<file path="config.mk">
export PLATFORM = ihp-sg13g2
export DESIGN_NAME = rn_freelist_flat
export DESIGN_NICKNAME = d
export VERILOG_FILES = /design/src/rtl/rn_freelist_pkg.sv /design/src/rtl/rn_freelist_if.sv /design/src/rtl/rn_prefix_cnt.sv /design/src/rtl/rn_freelist.sv /design/src/flat_wrapper.sv
export SDC_FILE = /design/constraint.sdc
export NUM_CORES = 1
export LEC_CHECK = 0
export BUFFER_PORTS_ARGS = -buffer_cell sg13g2_buf_2
export CORE_MARGIN = 25
export CORE_UTILIZATION = 58
export CTS_CLUSTER_DIAMETER = 50
export CTS_CLUSTER_SIZE = 7
export DETAILED_ROUTE_END_ITERATION = 8
export PLACE_DENSITY = 0.77
export SLEW_MARGIN = 20
export SYNTH_ARGS = -nofsm -noshare
export SYNTH_HDL_FRONTEND = slang
export SYNTH_SLANG_ARGS = --single-unit
</file>
<file path="constraint.sdc">
create_clock -name clk -period 2.1 [get_ports clk]
set_input_delay 0.42 -clock clk [delete_from_list [all_inputs] [get_ports clk]]
set_output_delay 0.42 -clock clk [all_outputs]
set_load 0.01 [all_outputs]
</file>
<file path="src/rtl/rn_freelist_pkg.sv">
// Shared widths for the rename free list: PRF tag width, architectural width, pointer width.
`ifndef NCPU_PRF_AW
`define NCPU_PRF_AW 6
`endif

`ifndef NCPU_REG_AW
`define NCPU_REG_AW 5
`endif

package rn_freelist_pkg;

  localparam int unsigned PRF_AW = `NCPU_PRF_AW;
  localparam int unsigned REG_AW = `NCPU_REG_AW;

  localparam int unsigned NP    = 1 << PRF_AW;
  localparam int unsigned NA    = 1 << REG_AW;
  // Pointers carry one extra wrap bit so full and empty are distinguishable.
  localparam int unsigned PTR_W = PRF_AW + 1;

endpackage

</file>
<file path="src/rtl/rn_freelist_if.sv">
// Allocation / commit-free handshake between rename+commit logic and the free list.
interface rn_freelist_if
  import rn_freelist_pkg::*;
#(
  parameter int unsigned IW = 2,
  parameter int unsigned CW = 2,
  parameter int unsigned AW = PRF_AW
) ();

  logic                   flush;
  logic [IW-1:0]          alloc_req;
  logic                   alloc_ready;
  logic [IW-1:0][AW-1:0]  alloc_prd;
  logic [CW-1:0]          cmt_we;
  logic [CW-1:0][AW-1:0]  cmt_opreg;
  logic [AW:0]            free_cnt;

  modport master (
    output flush, alloc_req, cmt_we, cmt_opreg,
    input  alloc_ready, alloc_prd, free_cnt
  );

  modport slave (
    input  flush, alloc_req, cmt_we, cmt_opreg,
    output alloc_ready, alloc_prd, free_cnt
  );

endinterface

</file>
<file path="src/rtl/rn_prefix_cnt.sv">
// Exclusive prefix popcount of a request vector plus its total population.
module rn_prefix_cnt #(
  parameter  int unsigned N     = 2,
  localparam int unsigned CNT_W = $clog2(N + 1)
) (
  input  logic [N-1:0]            vec_i,
  output logic [N-1:0][CNT_W-1:0] pfx_c_o,
  output logic [CNT_W-1:0]        total_c_o
);

  logic [CNT_W-1:0] acc;

  // Running sum: each slot sees the count of set bits strictly below it.
  always_comb begin
    acc = '0;
    for (int unsigned i = 0; i < N; i++) begin
      pfx_c_o[i] = acc;
      acc        = acc + CNT_W'(vec_i[i]);
    end
    total_c_o = acc;
  end

endmodule

</file>
<file path="src/rtl/rn_freelist.sv">
// Physical-register free list: circular tag buffer with speculative head, committed head and tail.
module rn_freelist
  import rn_freelist_pkg::*;
#(
  parameter int unsigned CONFIG_P_ISSUE_WIDTH  = 1,
  parameter int unsigned CONFIG_P_COMMIT_WIDTH = 1
) (
  input  logic         clk,
  input  logic         rst,
  rn_freelist_if.slave bus
);

  localparam int unsigned IW  = 1 << CONFIG_P_ISSUE_WIDTH;
  localparam int unsigned CW  = 1 << CONFIG_P_COMMIT_WIDTH;
  localparam int unsigned ACW = $clog2(IW + 1);
  localparam int unsigned CCW = $clog2(CW + 1);

  logic [PRF_AW-1:0]       tag_q [NP];
  logic [PRF_AW-1:0]       tag_d [NP];
  logic [PTR_W-1:0]        head_q, head_d;
  logic [PTR_W-1:0]        chead_q, chead_d;
  logic [PTR_W-1:0]        tail_q, tail_d;

  logic [IW-1:0][ACW-1:0]  a_pfx;
  logic [ACW-1:0]          n_req;
  logic [CW-1:0][CCW-1:0]  c_pfx;
  logic [CCW-1:0]          n_cmt;
  logic [PTR_W-1:0]        free_cnt_c;
  logic                    alloc_fire_c;

  rn_prefix_cnt #(.N(IW)) u_alloc_cnt (
    .vec_i     (bus.alloc_req),
    .pfx_c_o   (a_pfx),
    .total_c_o (n_req)
  );

  rn_prefix_cnt #(.N(CW)) u_cmt_cnt (
    .vec_i     (bus.cmt_we),
    .pfx_c_o   (c_pfx),
    .total_c_o (n_cmt)
  );

  // Allocation view: tags compacted from head in slot order; all-or-nothing readiness.
  always_comb begin
    free_cnt_c      = tail_q - head_q;
    bus.free_cnt    = free_cnt_c;
    bus.alloc_ready = !bus.flush && (free_cnt_c >= PTR_W'(n_req));
    for (int unsigned i = 0; i < IW; i++) begin
      bus.alloc_prd[i] = tag_q[PRF_AW'(head_q + PTR_W'(a_pfx[i]))];
    end
    alloc_fire_c = bus.alloc_ready && (n_req != '0);
  end

  // Pointer and array update; flush rewinds head to the committed head including this cycle's commits.
  always_comb begin
    head_d  = head_q;
    chead_d = chead_q + PTR_W'(n_cmt);
    tail_d  = tail_q + PTR_W'(n_cmt);
    tag_d   = tag_q;
    if (bus.flush) begin
      head_d = chead_q + PTR_W'(n_cmt);
    end else if (alloc_fire_c) begin
      head_d = head_q + PTR_W'(n_req);
    end
    for (int unsigned i = 0; i < CW; i++) begin
      if (bus.cmt_we[i]) begin
        tag_d[PRF_AW'(tail_q + PTR_W'(c_pfx[i]))] = bus.cmt_opreg[i];
      end
    end
  end

  // State registers; reset seeds the list with the non-architectural tags NA..NP-1.
  always_ff @(posedge clk or negedge rst) begin
    if (!rst) begin
      head_q  <= '0;
      chead_q <= '0;
      tail_q  <= PTR_W'(NP - NA);
      for (int unsigned e = 0; e < NP; e++) begin
        tag_q[e] <= (e < NP - NA) ? PRF_AW'(e + NA) : '0;
      end
    end else begin
      head_q  <= head_d;
      chead_q <= chead_d;
      tail_q  <= tail_d;
      tag_q   <= tag_d;
    end
  end

endmodule

</file>
<file path="src/flat_wrapper.sv">
// flat-port wrapper written by rule: the top's interface ports become plain ports
module rn_freelist_flat import rn_freelist_pkg::*;
#(
  parameter int unsigned CONFIG_P_ISSUE_WIDTH  = 1,
  parameter int unsigned CONFIG_P_COMMIT_WIDTH = 1
)
  (clk, rst, bus_flush, bus_alloc_req, bus_cmt_we, bus_cmt_opreg, bus_alloc_ready, bus_alloc_prd, bus_free_cnt);
  rn_freelist_if #(.IW((2)), .CW((2)), .AW(PRF_AW)) bus_i ();
  input  logic clk;
  input  logic rst;
  input wire logic [$bits(bus_i.flush)-1:0] bus_flush;
  input wire logic [$bits(bus_i.alloc_req)-1:0] bus_alloc_req;
  input wire logic [$bits(bus_i.cmt_we)-1:0] bus_cmt_we;
  input wire logic [$bits(bus_i.cmt_opreg)-1:0] bus_cmt_opreg;
  output wire logic [$bits(bus_i.alloc_ready)-1:0] bus_alloc_ready;
  output wire logic [$bits(bus_i.alloc_prd)-1:0] bus_alloc_prd;
  output wire logic [$bits(bus_i.free_cnt)-1:0] bus_free_cnt;
  assign bus_i.flush = bus_flush;
  assign bus_i.alloc_req = bus_alloc_req;
  assign bus_i.cmt_we = bus_cmt_we;
  assign bus_i.cmt_opreg = bus_cmt_opreg;
  assign bus_alloc_ready = bus_i.alloc_ready;
  assign bus_alloc_prd = bus_i.alloc_prd;
  assign bus_free_cnt = bus_i.free_cnt;
  rn_freelist #(.CONFIG_P_ISSUE_WIDTH(CONFIG_P_ISSUE_WIDTH), .CONFIG_P_COMMIT_WIDTH(CONFIG_P_COMMIT_WIDTH)) u_core (.clk(clk), .rst(rst), .bus(bus_i));
endmodule
</file>
==> results.cfg, run 1 <==
[outcome]
status = finished with violations
failed_checks = fanout limit, setup timing

[floorplanning]
dieWidth_um = 342
start_util_pct = 59.0
dieArea_mm2 = 0.117
ios = 39
tapcell.inserted = 0
die_h_um = 342
coreArea_mm2 = 0.0836
row_count = 76

[drt]
vias = 28100
via_per_inst = 8.04
ant_nets = 0
drc = 0
avgRoutedWirePerCell_um = 43.6
wirelength_mm = 153
firstDrtPassIters = 5
first_iter_violations = 3008

[job]
maxCapViolations = 0

[yosys]
syn_inst = 3043
synth-seq-area-share_pct = 40.3
synth_flop_cell = dfrbpq_1
synth_area_mm2 = 0.0493
avgSynthCellArea_um2 = 16.2
synth_cell_type_count = 37
ys_warn_count = 1
syn_nets = 3062
ys_ff_latch = 405

[sta]
hold-worst-slack_ps = 286
rsz0062_at_grt = yes
min_period_ps = 2530
drv_fanout = 1
min_period_over_period_pct = 121
tightest_slew_ps = 408
setup_tns_ps = -4590
slew_headroom_pct = 83.7
fin_ws_ps = -431
slew_violations = 0
fmax_mhz = 395
finalHoldViolations = 0
finalSetupViolCount = 16
skew_ps = 5.75

[grt]
grt.total_usage_pct = 16.5
grt_pass1_vias = 25800
grt_max_degree = 17
antenna_found_initial = 0
grt_pass1_wl_mm = 216
gr-total-overflow = 0

[placed_design]
place_congestion = 0.652
numPortBuffers = 38
place_ws_ps = -328
dpl.cell_count = 3342
hpwlAfterDp_mm = 117
placedInstanceArea_mm2 = 0.0521

[clock_tree]
cts_hold_buf = 0
cts-root-buf = buf_16
cts_tree = done
numClockSinks = 405
insertion_delay_ps = 330
htreeDepth = 4
clockBufferDepth = 3
path_clk_slew_ps = 20
cts_buffers = 84

[power_and_ir_drop]
powerDensity_mw_per_mm2 = 836
power_mw = 48.4
leakage_nw = 2100
ir_drop_mv = 24.3

[final_layout]
final_cell_mix = 698 x nand2_1, 460 x buf_1, 404 x dfrbpq_1
final_cells = 3499
num_antenna_cells = 0
seq_area_mm2 = 0.0198
drive_above_1_share_pct = 12.6
area_delta_synth_final_pct = 17.4
nFillCells = 3617
stdcell_area_mm2 = 0.0579
mostFrequentLayoutCell = nand2_1
fin_nets = 3484
post-route-util_pct = 69.3
multi_input_area_mm2 = 0.0258

[critical_path]
critPathKind = flip-flop to output pin
cp-end-kind = output pin
cp.required_ps = 1680
cp_max_fo = 7
cp.arrival_ps = 2110
start_kind = flip-flop

[worst_hold_path]
hp-class = flip-flop to flip-flop
==> area by class of cell <==
cell class | count | share of cell area [%]
clock inverters | 18 | 0.248
multi-input cells | 2189 | 44.5
inverters | 76 | 0.746
repair buffers | 709 | 12.3
flip-flops and latches | 405 | 34.3
clock buffers | 102 | 7.84
==> worst paths after layout <==
kind                                        from                end  slack, ps  depth (start not counted)
worst max-delay path            u_core.head_q[1]   bus_alloc_prd[7]       -430                         12
min in group asynchronous                    rst   u_core.tag_q[86]        410                          1
max in group asynchronous                    rst  u_core.tag_q[310]       1000                          4
worst min-delay path            u_core.tag_q[75]   u_core.tag_q[75]        290                          2
worst max register to register  u_core.head_q[0]   u_core.head_q[1]          0                         13
worst min register to register  u_core.tag_q[75]   u_core.tag_q[75]        290                          2
==> routing by layer <==
metal,routed length [µm],vias to the layer above,track usage [%]
Metal1,-,12100,-
Metal2,60800,13100,37.6
Metal3,64900,2772,25.5
Metal4,25000,175,4.29
Metal5,1920,-,0.307
==> worst max-delay path: stages, from the launching register on <==
cell      delay, ps
dfrbpq_1        180
buf_8            90
and3_1          140
xnor2_1         140
buf_2           140
buf_16          100
buf_16           70
mux4_1          230
nor2_2           90
a21oi_2          40
mux4_1          250
mux2_2          200
buf_8           100
==> kinds of logic after synthesis <==
family | after synthesis | synth area share, %
xor+xnor | 43 | 1.27
flops | 405 | 40.3
compound gates | 679 | 14.5
buf+inv | 449 | 7.84
mux | 277 | 17.3
simple gates | 1190 | 18.8
==> flip-flops by register name, indices dropped and copies added, names as in the netlist <==
signal and flops:
u_core.chead_q 7, u_core.head_q 7, u_core.tag_q 384, u_core.tail_q 7
==> synth_stat cells (27+ instances only) <==
| library cell | instances | area, µm² |
|---|---|---|
| nand2_1 | 705 | 5120 |
| dfrbpq_1 | 405 | 19800 |
| a22oi_1 | 310 | 3360 |
| nor2_1 | 219 | 1590 |
| buf_1 | 195 | 1420 |
| o21ai_1 | 187 | 1700 |
| mux4_1 | 176 | 6710 |
| buf_2 | 126 | 1140 |
| nand2b_1 | 112 | 1020 |
| mux2_1 | 101 | 1830 |
| a21o_1 | 85 | 1080 |
| inv_1 | 73 | 397 |
| a21oi_1 | 69 | 626 |
| buf_4 | 40 | 581 |
| nand3_1 | 38 | 345 |
| xnor2_1 | 34 | 494 |
| a221oi_1 | 28 | 406 |
| or2_1 | 27 | 245 |
==> where the power goes <==
group	switching, mW	total (mW)	internal [mW]
sequential	2.79	17.9	15.1
clock	2.91	9.86	6.95
combinational	9.85	20.6	10.8
==> timing repair <==
item,4_1_cts,5_1_grt
hold endpoints to repair,0,0
pin swaps,16,31
setup buffers,19,22
resized for setup,83,56
endpoints found under the setup margin,18,49
(Power assumes the default switching activity.)
==> run 2: changes to the inputs <==
--- a/config.mk
+++ b/config.mk
@@ -6,12 +6,14 @@
 export NUM_CORES = 1
 export LEC_CHECK = 0
 export BUFFER_PORTS_ARGS = -buffer_cell sg13g2_buf_2
+export CAP_MARGIN = 20
 export CORE_MARGIN = 25
 export CORE_UTILIZATION = 58
 export CTS_CLUSTER_DIAMETER = 50
 export CTS_CLUSTER_SIZE = 7
 export DETAILED_ROUTE_END_ITERATION = 8
 export PLACE_DENSITY = 0.77
+export RECOVER_POWER = 25
 export SLEW_MARGIN = 20
 export SYNTH_ARGS = -nofsm -noshare
 export SYNTH_HDL_FRONTEND = slang
==> run 2 against run 1 <==
  * The flow still finishes with violations (fanout limit, setup timing)
  * Via count increased by 0.24%
  * Clock power about the same
  * Design area is essentially flat
  * Critical endpoint is now bus_alloc_prd[8]
  * Final cell count is the same
==> results.cfg, run 2 (synthesis gave the netlist of run 1 again) <==
[drt]
ant_nets = 0
vias = 28200
drc = 0
first_iter_violations = 2857
wirelength_metal2_mm = 60.4
routed-wl-metal4_mm = 25.2
wirelength_mm = 153
dr_wl_metal3_mm = 64.8
via_per_inst = 8.06
avgRoutedWirePerCell_um = 43.6
firstDrtPassIters = 5

[power_and_ir_drop]
pwr-share-seq_pct = 37.0
power.internal_mw = 32.8
ir_drop_mv = 24.3
swShare_pct = 32.1
powerDensity_mw_per_mm2 = 836
power_frac_clock_pct = 20.4
power_mw = 48.4
power_frac_comb_pct = 42.6
leakage_nw = 2100
power.switching_mw = 15.5

[grt]
grt_pass1_vias = 25800
grt_max_degree = 17
gr-total-overflow = 0
grt.total_usage_pct = 16.5
grt_pass1_wl_mm = 216
antenna_found_initial = 0

[floorplanning]
start_util_pct = 59.0
die_h_um = 342
dieWidth_um = 342
ios = 39
tapcell.inserted = 0
coreArea_mm2 = 0.0836
row_count = 76
dieArea_mm2 = 0.117

[final_layout]
regMostFlops = u_core.tag_q
final_cell_mix = 698 x nand2_1, 471 x buf_1, 404 x dfrbpq_1
mostFrequentLayoutCell = nand2_1
multi_input_area_mm2 = 0.0258
area_delta_synth_final_pct = 17.3
stdcell_area_mm2 = 0.0578
nFillCells = 3626
fin_nets = 3484
seq_area_mm2 = 0.0198
num_antenna_cells = 0
largest_reg_flops = 384
drive_above_1_share_pct = 12.3

[sta]
hold-worst-slack_ps = 285
slew_violations = 0
drv_fanout = 1
fmax_mhz = 392
finalSetupViolCount = 17
tightest_slew_ps = 411
fin_ws_ps = -448
skew_ps = 6.40
min_period_over_period_pct = 121
min_period_ps = 2550
finalHoldViolations = 0
rsz0062_at_grt = yes
slew_headroom_pct = 83.6

[placed_design]
place_congestion = 0.652
placedInstanceArea_mm2 = 0.0521
hpwlAfterDp_mm = 117
numPortBuffers = 38
place_ws_ps = -328

[critical_path]
critPathKind = flip-flop to output pin
crit_family = compound AO/OA/AOI/OAI gates
worst-path-buf-inv = 5
cp.arrival_ps = 2130
cp-end-kind = output pin
cp_max_fo = 6
cp.required_ps = 1680
slowest_delay_ps = 240
worst-r2r-setup-slack_ps = 20
cpMostUsedCell = buf_8
start_kind = flip-flop
slowest_stage = a221oi_1
path_cells = buf_8, and3_1, xnor2_1, buf_2, buf_8, buf_8, or2_1, nand3_1, a221oi_1, nor3_2, a21oi_2, a22oi_1, buf_2

[clock_tree]
numClockSinks = 405
htreeDepth = 4
path_clk_slew_ps = 20
cts_hold_buf = 0
insertion_delay_ps = 330
cts_tree = done
clockBufferDepth = 3
cts_buffers = 84
cts-root-buf = buf_16

[outcome]
failed_checks = fanout limit, setup timing
status = finished with violations

[worst_hold_path]
hp-class = flip-flop to flip-flop

[job]
maxCapViolations = 0
[run 2: cell count changes in the layout (fill, tap and decap cells not counted)]
cell,delta
buf_8,-2
buf_2,-9
buf_1,+11
[run 2: area by class of cell]
class	count	share of cell area, %
Clock buffer	102	7.85
Inverter	76	0.747
Multi-Input combinational cell	2189	44.6
Timing Repair Buffer	709	12.3
Sequential cell	405	34.3
Clock inverter	18	0.248
[run 2: tightest hold or removal path, cell delays in order, from the launching register on]
cell and delay [ps]:
dfrbpq_1 170, nand2_1 40, nand2_1 40
[run 2: worst paths after layout]
path,to,from,cells past startpoint
setup / recovery,bus_alloc_prd[8],u_core.head_q[1],13
hold / removal,u_core.tag_q[75],u_core.tag_q[75],2
setup reg to reg,u_core.head_q[1],u_core.head_q[0],13
hold reg to reg,u_core.tag_q[75],u_core.tag_q[75],2
max in group asynchronous,u_core.tag_q[268],rst,5
min in group asynchronous,u_core.tag_q[86],rst,1
[run 2: what timing repair did]
item,4_1_cts,5_1_grt
endpoints found under the setup margin,18,49
resized for setup,83,56
pin swaps,16,31
setup buffers,19,22
[run 2: per-stage QoR]
step,instances,setup TNS [ps],utilization (%)
2_1_floorplan,3043,0,-
3_3_place_gp,3342,-2460,62.3
3_5_place_dp,3342,-2870,62.3
4_1_cts,3480,-4460,68.7
5_1_grt,3499,-7200,69.2
6_report,3499,-4680,69.2
[run 2: power by group through the flow]
stage	combinational, mW	sequential [mW]	clock [mW]
4_1_cts	19.5	17.7	9.79
3_3_place_gp	18.1	17.7	0
3_5_place_dp	18.6	17.8	0
5_1_grt	21.4	18.1	10.1
2_1_floorplan	13.1	16.2	0
6_report	20.6	17.9	9.86
[run 2: metal layers]
| layer | global-route usage, % | share of wire (%) | vias to the layer above |
|---|---|---|---|
| Metal1 | - | - | 12100 |
| Metal2 | 37.6 | 40 | 13200 |
| Metal3 | 25.5 | 42 | 2793 |
| Metal4 | 4.29 | 16 | 180 |
| Metal5 | 0.307 | 1.4 | - |
